[config.mk]
export PLATFORM = ihp-sg13g2
export DESIGN_NAME = skid_buff_flat
export DESIGN_NICKNAME = d
export VERILOG_FILES = /design/src/rtl/skid_buff_pkg.sv /design/src/rtl/dti.sv /design/src/rtl/skid_buff.sv /design/src/flat_wrapper.sv
export SDC_FILE = /design/constraint.sdc
export NUM_CORES = 1
export LEC_CHECK = 0
export ABC_AREA = 1
export BUFFER_PORTS_ARGS = -buffer_cell sg13g2_buf_2
export CORE_AREA = 18 18 81 84
export DETAILED_ROUTE_END_ITERATION = 12
export DIE_AREA = 0 0 99 102
export GPL_ROUTABILITY_DRIVEN = 1
export HOLD_SLACK_MARGIN = 0.05
export PLACE_DENSITY = 0.68
export REMOVE_ABC_BUFFERS = 1
export SYNTH_ARGS = -nofsm -noshare
export SYNTH_HDL_FRONTEND = slang
export SYNTH_SLANG_ARGS = --single-unit
export TNS_END_PERCENT = 50
[constraint.sdc]
create_clock -name clk -period 0.8 [get_ports clk]
set_input_delay 0.12 -clock clk [delete_from_list [all_inputs] [get_ports clk]]
set_output_delay 0.12 -clock clk [all_outputs]
set_load 0.005 [all_outputs]
[src/rtl/skid_buff_pkg.sv]
// Shared types and defaults for the skid_buff register slice.
package skid_buff_pkg;

  typedef enum logic [1:0] {EMPTY, BUSY, FULL} skid_state_t;

  localparam int CNT_W_DEFAULT = 16;

endpackage

[src/rtl/dti.sv]
// DTI link: data plus valid/ready handshake. A transfer completes on a
// rising edge where valid and ready are both high.
interface dti #(
  parameter int W = 8
) ();
  logic [W-1:0] data;
  logic         valid;
  logic         ready;

  modport producer (output data, output valid, input ready);
  modport consumer (input data, input valid, output ready);
endinterface

[src/rtl/skid_buff.sv]
// skid_buff: full-throughput two-entry DTI register slice. Both dout.valid
// and din.ready come straight from the state flop, so neither direction has
// a combinational path through the slice. A second "skid" entry absorbs the
// word that arrives during the cycle it takes din.ready to drop.
// Optional feature: define SKID_BUFF_STALL_CNT_EN to add the saturating
// stall_cnt output that counts cycles with dout.valid & !dout.ready.
module skid_buff
  import skid_buff_pkg::*;
#(
  parameter int CNT_W = CNT_W_DEFAULT
) (
  input  logic             clk,
  input  logic             rst,
  dti.consumer             din,
  dti.producer             dout
`ifdef SKID_BUFF_STALL_CNT_EN
  ,
  output logic [CNT_W-1:0] stall_cnt
`endif
);

  localparam int W = $bits(dout.data);

  if ($bits(din.data) != $bits(dout.data)) begin : g_width_chk
    $error("skid_buff: din.data and dout.data widths differ");
  end

  if (CNT_W < 1) begin : g_cnt_w_chk
    $error("skid_buff: CNT_W must be at least 1");
  end

  skid_state_t  state_q, state_d;
  logic [W-1:0] out_data_q, out_data_d;
  logic [W-1:0] skid_data_q, skid_data_d;

  assign din.ready  = (state_q != FULL);
  assign dout.valid = (state_q != EMPTY);
  assign dout.data  = out_data_q;

  // Next state and data loads; the skid entry is always drained into the
  // output register before any newer din word, keeping strict FIFO order.
  always_comb begin
    state_d     = state_q;
    out_data_d  = out_data_q;
    skid_data_d = skid_data_q;
    case (state_q)
      EMPTY: begin
        if (din.valid) begin
          out_data_d = din.data;
          state_d    = BUSY;
        end
      end
      BUSY: begin
        if (din.valid && dout.ready) begin
          out_data_d = din.data;
        end else if (din.valid) begin
          skid_data_d = din.data;
          state_d     = FULL;
        end else if (dout.ready) begin
          state_d = EMPTY;
        end
      end
      FULL: begin
        if (dout.ready) begin
          out_data_d = skid_data_q;
          state_d    = BUSY;
        end
      end
      default: state_d = EMPTY;
    endcase
  end

  // Control state: reset discards both entries.
  always_ff @(posedge clk) begin
    if (rst) state_q <= EMPTY;
    else     state_q <= state_d;
  end

  // Data registers: no reset, contents are don't-care while their entry is invalid.
  always_ff @(posedge clk) begin
    out_data_q  <= out_data_d;
    skid_data_q <= skid_data_d;
  end

`ifdef SKID_BUFF_STALL_CNT_EN
  logic [CNT_W-1:0] stall_cnt_q;

  function automatic logic [CNT_W-1:0] sat_inc(input logic [CNT_W-1:0] v);
    return (&v) ? v : v + 1'b1;
  endfunction

  // Count output stall cycles, holding at all-ones instead of wrapping.
  always_ff @(posedge clk) begin
    if (rst)                            stall_cnt_q <= '0;
    else if (dout.valid && !dout.ready) stall_cnt_q <= sat_inc(stall_cnt_q);
  end

  assign stall_cnt = stall_cnt_q;
`endif

endmodule

[src/flat_wrapper.sv]
// flat-port wrapper written by rule: the top's interface ports become plain ports
module skid_buff_flat import skid_buff_pkg::*;
#(
  parameter int CNT_W = CNT_W_DEFAULT
)
  (clk, rst, din_data, din_valid, din_ready, dout_data, dout_valid, dout_ready);
  dti #(.W(8)) din_i ();
  dti #(.W(8)) dout_i ();
  input  logic clk;
  input  logic rst;
  input wire logic [$bits(din_i.data)-1:0] din_data;
  input wire logic [$bits(din_i.valid)-1:0] din_valid;
  output wire logic [$bits(din_i.ready)-1:0] din_ready;
  output wire logic [$bits(dout_i.data)-1:0] dout_data;
  output wire logic [$bits(dout_i.valid)-1:0] dout_valid;
  input wire logic [$bits(dout_i.ready)-1:0] dout_ready;
  assign din_i.data = din_data;
  assign din_i.valid = din_valid;
  assign din_ready = din_i.ready;
  assign dout_data = dout_i.data;
  assign dout_valid = dout_i.valid;
  assign dout_i.ready = dout_ready;
  skid_buff #(.CNT_W(CNT_W)) u_core (.clk(clk), .rst(rst), .din(din_i), .dout(dout_i));
endmodule
==> flow_summary.ini, run 1 <==
[run_status]
outcome = complete, but fails checks
violations = setup timing

[cells_and_area]
diodes = 0
fin_nets = 188
final_cell_area_um2 = 2270
drive_above_1_share = 0.324
syn2layout_area_growth_pct = 36.9

[critical_path]
timing.rr.end = u_core.dout.data[5]$_DFFE_PP_
cp_slowest_cell = dfrbpq_2
end_kind = flop
cp-start-kind = flop
r2r_setup_slack_ns = -0.02
cpLargestDelayFamily = simple AND/OR/NAND/NOR gates
reg2reg_depth = 7
rr_startpoint = u_core.state_q[0]$_SDFFE_PP0P_
crit_buf_inv = 2
path_depth = 7
cp.required_ns = 0.88
max_stage_delay_ns = 0.21
path_class = reg -> reg
cp_max_fo = 8
worstPathArrival_ns = 0.89
cp_cell_sequence = buf_2 > nor3_2 > nor2_2 > nand2_2 > buf_8 > nand2_1 > nand2_1
path_common_cell = nand2_1

[timing]
drv_slew = 0
finalCriticalPeriod_ns = 0.816
max_slew_margin = 0.961
fin_tns_setup_ns = -0.0565
fin_skew_ns = 0.00748
period_share = 1.02
setup_viol = 9
timing.fmax_mhz = 1230
worst_slew_pin_slew_ns = 0.0985
rsz0062_at_grt = yes
fin_ws_ns = -0.0156
hold_viol = 0
drv_fanout = 0

[routing]
via_per_inst = 4.73
routedWlPerCell_um = 17.2
ant_nets = 0
dr.pass1.iters = 3
route.detailed.drc = 0
vias = 832
first_iter_violations = 53
wirelength_um = 3020

[die]
io_pins = 22
die_h_um = 102
taps = 0
die-area_um2 = 10100
die_width_um = 99
rows = 17
coreArea_um2 = 4010
start_util = 0.414

[synthesis]
yosysSeqAreaShare = 0.531
yosys.area.top_type_share = 0.531
syn-cell-area_um2 = 1660
ys_top_cells_by_area = dfrbpq_1 (53%), nand2_1 (18%), nand3_1 (11%)
synth_cells = 116
avgSynthCellArea_um2 = 14.3
ys_warn_count = 1
synth_top_area_cell = dfrbpq_1
yosys.cell_types.count = 16
synth_seq_cells = 18

[clocking]
cts_buffer_depth = 2
h-tree-depth = 2
ctsRootBufferMaster = buf_2
clk_pin_slew_ns = 0.06
cts_buffers = 5
clock-sinks = 18
clk_latency_ns = 0.19
cts_tree = done

[power]
powerDensity_nw_per_um2 = 1010
vdd_drop_max_mv = 10.1
p_leak_nw = 122

[global_route]
grtUsageTotal = 0.0441
antenna_found_initial = 0
grt_pass1_wl_um = 4820
grt_max_degree = 9
grt_pass1_vias = 870
gr-total-overflow = 0

[worst_hold_path]
hold_depth = 3
holdCritPathClass = in -> reg
hp-start = din_data[1]
min_delay_worst_endpoint = u_core.skid_data_q[1]$_DFFE_PP_

[placement]
portBuffers = 21
dpl-instance-area_um2 = 2070
gp_congestion = 0.459
dpl.hpwl_um = 2370

[run]
drv_cap = 0
[repair_timing]
item,in CTS,in global routing
cloned,0,0
hold endpoints to repair,2,0
pin swaps,0,5
setup buffers,1,4
hold buffers,1,0
setup endpoints to repair,15,18
resized for setup,7,14
[cells in the mapped netlist]
cell and number:
inv_1 11, buf_1 2, nand2_2 2, nor2_2 2, nand2b_1 1, dfrbpq_1 18, nand2_1 42, a21oi_1 2
nand3_1 20, xnor2_1 1, o21ai_1 8, nor2_1 2, inv_4 1, nor3_1 1, tiehi 1, buf_2 2
[worst max-delay path by stage]
stage	to	from	slack [ns]
after floorplan	u_core.skid_data_q[0]$_DFFE_PP_	u_core.state_q[1]$_SDFFE_PP0P_	-0.23
after global placement	u_core.dout.data[1]$_DFFE_PP_	u_core.state_q[0]$_SDFFE_PP0P_	0.002
after detailed placement	u_core.dout.data[1]$_DFFE_PP_	u_core.state_q[0]$_SDFFE_PP0P_	-0.01
after CTS	u_core.dout.data[1]$_DFFE_PP_	u_core.state_q[0]$_SDFFE_PP0P_	-0.0009
after global routing	u_core.dout.data[0]$_DFFE_PP_	u_core.state_q[1]$_SDFFE_PP0P_	-0.08
final	u_core.dout.data[5]$_DFFE_PP_	u_core.state_q[0]$_SDFFE_PP0P_	-0.02
[cell usage in the layout, fill, tap and decap left out]
cell / instances
xnor2_1: 1
dfrbpq_2: 2
nand2_2: 12
dfrbpq_1: 16
dlygate4sd3_1: 1
buf_1: 7
nand2b_1: 1
tiehi: 18
nand3_1: 20
buf_8: 3
inv_1: 13
nand2_1: 32
buf_2: 32
buf_4: 2
inv_4: 1
o21ai_1: 8
a21oi_1: 2
nor3_2: 1
nor2_2: 4
[state kept, by name, summed over array words and instances (netlist names)]
name	count
u_core.dout.data	8
u_core.skid_data_q	8
u_core.state_q	2
[worst min-delay path: stages]
cell     delay, ns
buf_2         0.06
inv_1         0.03
o21ai_1       0.05
[layer usage]
layer   vias to the layer above  GRT usage  wire length, um
Metal1                      481          -                -
Metal2                      345      0.115             1750
Metal3                        6     0.0661             1220
Metal4                        0          0               42
Metal5                        -          0                0
[power by group]
part	total (mW)	switching (mW)	internal (mW)
clock	0.333	0.201	0.132
sequential	1.56	0.0771	1.48
combinational	0.398	0.196	0.202
total	2.29	0.474	1.82
[cells by family after synthesis]
group                  after synthesis  share of synthesized area
other                                1                    0.00437
flip-flops                          18                      0.531
XOR/XNOR                             1                    0.00874
AND/OR/NAND/NOR                     70                      0.339
AO/OA/AOI/OAI                       10                     0.0546
buffers and inverters               16                     0.0623
[stage by stage]
stage,setup WS [ns],total power [mW],hold slack [ns],cells,util
5_1_grt,-0.0818,2.40,0.0852,176,0.567
3_3_place_gp,0.00217,1.90,0.245,163,0.516
2_1_floorplan,-0.227,1.73,0.173,129,-
4_1_cts,-0.000865,2.25,0.0933,172,0.542
6_report,-0.0156,2.29,0.0995,176,0.567
3_5_place_dp,-0.0143,1.91,0.245,163,0.516
[cell type report]
class | count | area (um^2)
tie cells | 18 | 131
clock inverters | 2 | 10.9
inverters | 12 | 70.8
flip-flops and latches | 18 | 885
fillers | 226 | 1740
multi-input cells | 81 | 719
clock buffers | 5 | 45.4
repair buffers | 40 | 412
No activity file was read; power rests on OpenSTA's default activity.
==> run 2: changes to the inputs <==
--- a/config.mk
+++ b/config.mk
@@ -7,12 +7,10 @@
 export LEC_CHECK = 0
 export ABC_AREA = 1
 export BUFFER_PORTS_ARGS = -buffer_cell sg13g2_buf_2
-export CORE_AREA = 18 18 81 84
+export CORE_UTILIZATION = 25
 export DETAILED_ROUTE_END_ITERATION = 12
-export DIE_AREA = 0 0 99 102
 export GPL_ROUTABILITY_DRIVEN = 1
 export HOLD_SLACK_MARGIN = 0.05
-export PLACE_DENSITY = 0.68
 export REMOVE_ABC_BUFFERS = 1
 export SYNTH_ARGS = -nofsm -noshare
 export SYNTH_HDL_FRONTEND = slang
==> run 2 against run 1 <==
Net effect: the flow now finishes without violations; cell count fell by 1.1%; combinational power shrank 11%; clock power up 32%; via count shrank 2.0%; register-to-register slack better by 0.03 ns; global-route usage fell by 1.0 points; die area up 34%; routed wire length is 0.33% lower; critical path depth is 4 lower; sequential share of layout area up 0.57 points; worst hold slack gained 0.0095 ns; largest power group unchanged; highest routed layer unchanged.
==> flow_summary.ini, run 2 (synthesized netlist as in run 1, its figures left out) <==
[run_status]
outcome = complete, no violations

[timing]
timing.fmax_mhz = 1260
fin_skew_ns = 0.00501
finalCriticalPeriod_ns = 0.796
worst_slew_pin_slew_ns = 0.131
drv_fanout = 0
setup_viol = 0
max_slew_margin = 0.948
period_share = 0.995
hold_viol = 0
rsz0062_at_grt = yes
hold_slack_ns = 0.109
fin_tns_setup_ns = 0
drv_slew = 0

[global_route]
busiest_layer = Metal2
grt_pass1_vias = 866
grt_max_degree = 9
antenna_found_initial = 0
grt_util_metal2 = 0.0880
grt_pass1_wl_um = 5000
grtUsagemetal3 = 0.0521
grt_util_metal4 = 0
grtUsageTotal = 0.0338
gr-total-overflow = 0

[clocking]
cts_buffers = 5
clock-sinks = 18
cts_tree = done
cts_buffer_depth = 2
h-tree-depth = 2
ctsRootBufferMaster = buf_4
clk_latency_ns = 0.19
clk_pin_slew_ns = 0.04

[critical_path]
cp_slowest_cell = dfrbpq_2
cp-start-kind = flop
cp.required_ns = 0.68
worstPathArrival_ns = 0.68
path_class = reg -> out
r2r_setup_slack_ns = 0.01
cp_max_fo = 7
reg2reg_depth = 5
max_stage_delay_ns = 0.23
rr_startpoint = u_core.state_q[0]$_SDFFE_PP0P_
startpoint = u_core.state_q[1]$_SDFFE_PP0P_
cp_cell_sequence = nand2_2 > buf_8 > buf_8
end_kind = primary output
timing.rr.end = u_core.skid_data_q[7]$_DFFE_PP_
path_common_cell = buf_8
cp-endpoint = din_ready

[run]
drv_cap = 0

[die]
io_pins = 22
coreArea_um2 = 6440
start_util = 0.258
taps = 0
rows = 21
die-area_um2 = 13600
die_width_um = 116
die_h_um = 116

[placement]
portBuffers = 21
gp_congestion = 0.449
dpl.hpwl_um = 2400
placedCellCount = 163

[cells_and_area]
nFillCells = 449
diodes = 0
fin_util = 0.348
drive_above_1_share = 0.264
fin_nets = 186
final_cell_mix = nand2_1 (39), buf_2 (24), nand3_1 (20)
fin_cells = 174
syn2layout_area_growth_pct = 35.0
final_common_cell = nand2_1

[routing]
routedWlPerCell_um = 17.3
wirelength_um = 3010
vias = 815
via_per_inst = 4.68
dr.pass1.iters = 4
ant_nets = 0
first_iter_violations = 37
route.detailed.drc = 0

[worst_hold_path]
holdCritPathClass = in -> reg

[power]
vdd_drop_max_mv = 29.7
powerDensity_nw_per_um2 = 1050
p_leak_nw = 269
run 2: changes by cell type in the layout (fill, tap and decap cells not counted), sizes merged:
cell	delta
buf	-2
run 2: cell type report:
class	instances	area (um^2)	area share
Multi-Input combinational cell	81	688	0.307
Clock buffer	5	72.6	0.0324
Inverter	12	70.8	0.0316
Sequential cell	18	885	0.395
Clock inverter	2	10.9	0.00486
Timing Repair Buffer	38	383	0.171
Tie cell	18	131	0.0583
run 2: worst max-delay path, delay by kind of cell, from the launching register on:
kind                   cells  cell delay (ns)
buffers and inverters      2             0.17
DFF                        1             0.23
and+or+nand+nor            1             0.09
run 2: metrics by stage:
| stage | setup slack [ns] | power [mW] | instance area [um^2] |
|---|---|---|---|
| after floorplan | -0.227 | 1.73 | 1750 |
| after global placement | -0.0111 | 1.90 | 2060 |
| after detailed placement | -0.0289 | 1.91 | 2060 |
| after CTS | -0.00175 | 2.36 | 2210 |
| after global routing | -0.0793 | 2.48 | 2240 |
| final | 0.00429 | 2.35 | 2240 |
run 2: repair_timing:
action,4_1_cts,5_1_grt
hold buffers,1,0
endpoints found under the setup margin,15,18
resized for setup,5,7
setup buffers,3,0
pin swaps,1,3
endpoints found under the hold margin,1,0
run 2: routing by layer:
layer   up-vias  share of wire  wire, um
Metal5        -              0         0
Metal4        0         0.0033        10
Metal3        2           0.41      1230
Metal2      331           0.59      1770
Metal1      482              -         -
run 2: worst min-delay path by stage:
stage / from / end / slack [ns] / cells after the start
after floorplan: rst / u_core.state_q[0]$_SDFFE_PP0P_ / 0.17 / 1
after global placement: rst / u_core.state_q[0]$_SDFFE_PP0P_ / 0.24 / 2
after detailed placement: rst / u_core.state_q[0]$_SDFFE_PP0P_ / 0.24 / 2
after CTS: din_data[1] / u_core.skid_data_q[1]$_DFFE_PP_ / 0.11 / 3
after global routing: din_data[4] / u_core.skid_data_q[4]$_DFFE_PP_ / 0.11 / 3
final: din_data[3] / u_core.skid_data_q[3]$_DFFE_PP_ / 0.11 / 3
run 2: power by group:
part           internal, mW  switching, mW
clock network         0.237          0.203
logic                 0.175          0.180
registers              1.49         0.0689
==> run 3: changes to the inputs <==
==> constraint.sdc (replaced) <==
create_clock -name clk -period 1 [get_ports clk]
set_input_delay 0.15 -clock clk [delete_from_list [all_inputs] [get_ports clk]]
set_output_delay 0.15 -clock clk [all_outputs]
set_load 0.005 [all_outputs]
==> run 3 against run 2 <==
Net effect: combinational power is 29% lower; clock power is 18% lower; largest power group unchanged; die area stayed put; via count is 2.0% lower; critical path depth is 2 higher; critical endpoint is now u_core.skid_data_q[6]$_DFFE_PP_; sequential power is 20% lower; cell count is 5.7% lower.
==> flow_summary.ini, run 3 (synthesized netlist as in run 1, its figures left out) <==
[timing]
drv_slew = 0
hold_viol = 0
max_slew_margin = 0.938
period_share = 0.895
fin_skew_ns = 0.00428
rsz0062_at_grt = no
finalCriticalPeriod_ns = 0.895
timing.fmax_mhz = 1120
drv_fanout = 0
fin_tns_setup_ns = 0
setup_viol = 0
worst_slew_pin_slew_ns = 0.155

[critical_path]
reg2reg_depth = 5
path_class = reg -> reg
end_kind = flop
cp_cell_sequence = inv_4 > nor2_1 > nand3_1 > buf_2 > o21ai_1
rr_startpoint = u_core.state_q[0]$_SDFFE_PP0P_
worstPathArrival_ns = 0.95
r2r_setup_slack_ns = 0.10
timing.rr.end = u_core.skid_data_q[6]$_DFFE_PP_
max_stage_delay_ns = 0.23
cp_max_fo = 8
startpoint = u_core.state_q[0]$_SDFFE_PP0P_
cp.required_ns = 1.06
cp-endpoint = u_core.skid_data_q[6]$_DFFE_PP_
cp-start-kind = flop
cp_slowest_cell = dfrbpq_1

[run_status]
outcome = complete, no violations

[routing]
vias = 799
wl_metal2_um = 1680
wl_metal4_um = 22
top_layer_used = Metal4
route.detailed.drc = 0
first_iter_violations = 75
dr.pass1.iters = 4
ant_nets = 0
routedWlPerCell_um = 17.9
wirelength_um = 2940
via_per_inst = 4.87
dr_wl_metal3_um = 1230

[die]
start_util = 0.258
coreArea_um2 = 6440
io_pins = 22
die_width_um = 116
die_h_um = 116
taps = 0
rows = 21
die-area_um2 = 13600

[clocking]
clk_pin_slew_ns = 0.04
cts_buffer_depth = 2
ctsRootBufferMaster = buf_4
cts_buffers = 5
cts_tree = done
clock-sinks = 18
clk_latency_ns = 0.19
h-tree-depth = 2

[power]
powerDensity_nw_per_um2 = 893
p_leak_nw = 279
vdd_drop_max_mv = 7.28

[cells_and_area]
fin_util = 0.323
syn2layout_area_growth_pct = 25.5
drive_above_1_share = 0.213
final_common_cell = nand2_1
diodes = 0
final_cell_mix = nand2_1 (42), buf_2 (24), nand3_1 (20)
nFillCells = 445
fin_nets = 176

[global_route]
grtUsageTotal = 0.0323
grt_max_degree = 9
antenna_found_initial = 0
grt_pass1_wl_um = 4670
grt_pass1_vias = 819
gr-total-overflow = 0

[placement]
gp_congestion = 0.448
dpl.hpwl_um = 2340
portBuffers = 21

[worst_hold_path]
holdCritPathClass = in -> reg

[run]
drv_cap = 0
run 3: changes by cell type in the layout (fill, tap and decap cells not counted), moves of 2 or more:
cell     before  now
nand2_1      39   42
buf_4         8    5
buf_8         2    0
nand2_2       5    2
buf_1         8    4
run 3: what timing repair did:
item,in CTS,in global routing
hold buffers,0,0
setup buffers,0,0
endpoints found under the setup margin,0,4
resized for setup,0,4
run 3: worst min-delay path by stage:
stage / start / to / slack (ns) / depth (start not counted)
5_1_grt: rst / u_core.state_q[0]$_SDFFE_PP0P_ / 0.06 / 2
3_3_place_gp: rst / u_core.state_q[0]$_SDFFE_PP0P_ / 0.28 / 2
3_5_place_dp: rst / u_core.state_q[0]$_SDFFE_PP0P_ / 0.27 / 2
6_report: rst / u_core.state_q[0]$_SDFFE_PP0P_ / 0.08 / 2
2_1_floorplan: rst / u_core.state_q[0]$_SDFFE_PP0P_ / 0.20 / 1
4_1_cts: rst / u_core.state_q[0]$_SDFFE_PP0P_ / 0.07 / 2
run 3: metrics by stage:
stage	hold WS, ns	cell area [um^2]	setup WS (ns)	cells	power, mW
global route	0.0638	2080	0.0172	164	1.96
CTS	0.0676	2080	0.0113	164	1.89
detailed placement	0.275	1990	0.0956	157	1.51
floorplan	0.203	1750	-0.0270	129	1.39
finish	0.0752	2080	0.105	164	1.86
global placement	0.276	1990	0.128	157	1.51
run 3: power breakdown:
group	internal, mW	switching (mW)
clock network	0.190	0.173
logic	0.117	0.134
registers	1.19	0.0563
total	1.50	0.364
run 3: layout make-up:
| cell class | instances | area, um^2 | share of cell area |
|---|---|---|---|
| repair buffers | 28 | 247 | 0.118 |
| tie cells | 18 | 131 | 0.0627 |
| multi-input cells | 81 | 668 | 0.321 |
| flip-flops and latches | 18 | 884 | 0.424 |
| clock buffers | 5 | 72.6 | 0.0348 |
| clock inverters | 2 | 10.9 | 0.00523 |
| inverters | 12 | 70.8 | 0.0340 |
run 3: critical path: cells and delay by family (launching register included):
kind                   cells  cell delay (ns)
buffers and inverters      2             0.20
AO/OA/AOI/OAI              1             0.10
flip-flops                 1             0.23
AND/OR/NAND/NOR            2             0.23
run 3: layer usage:
| metal | GRT usage | vias up |
|---|---|---|
| Metal1 | - | 459 |
| Metal3 | 0.0466 | 5 |
| Metal2 | 0.0880 | 335 |
| Metal4 | 0 | 0 |
| Metal5 | 0 | - |
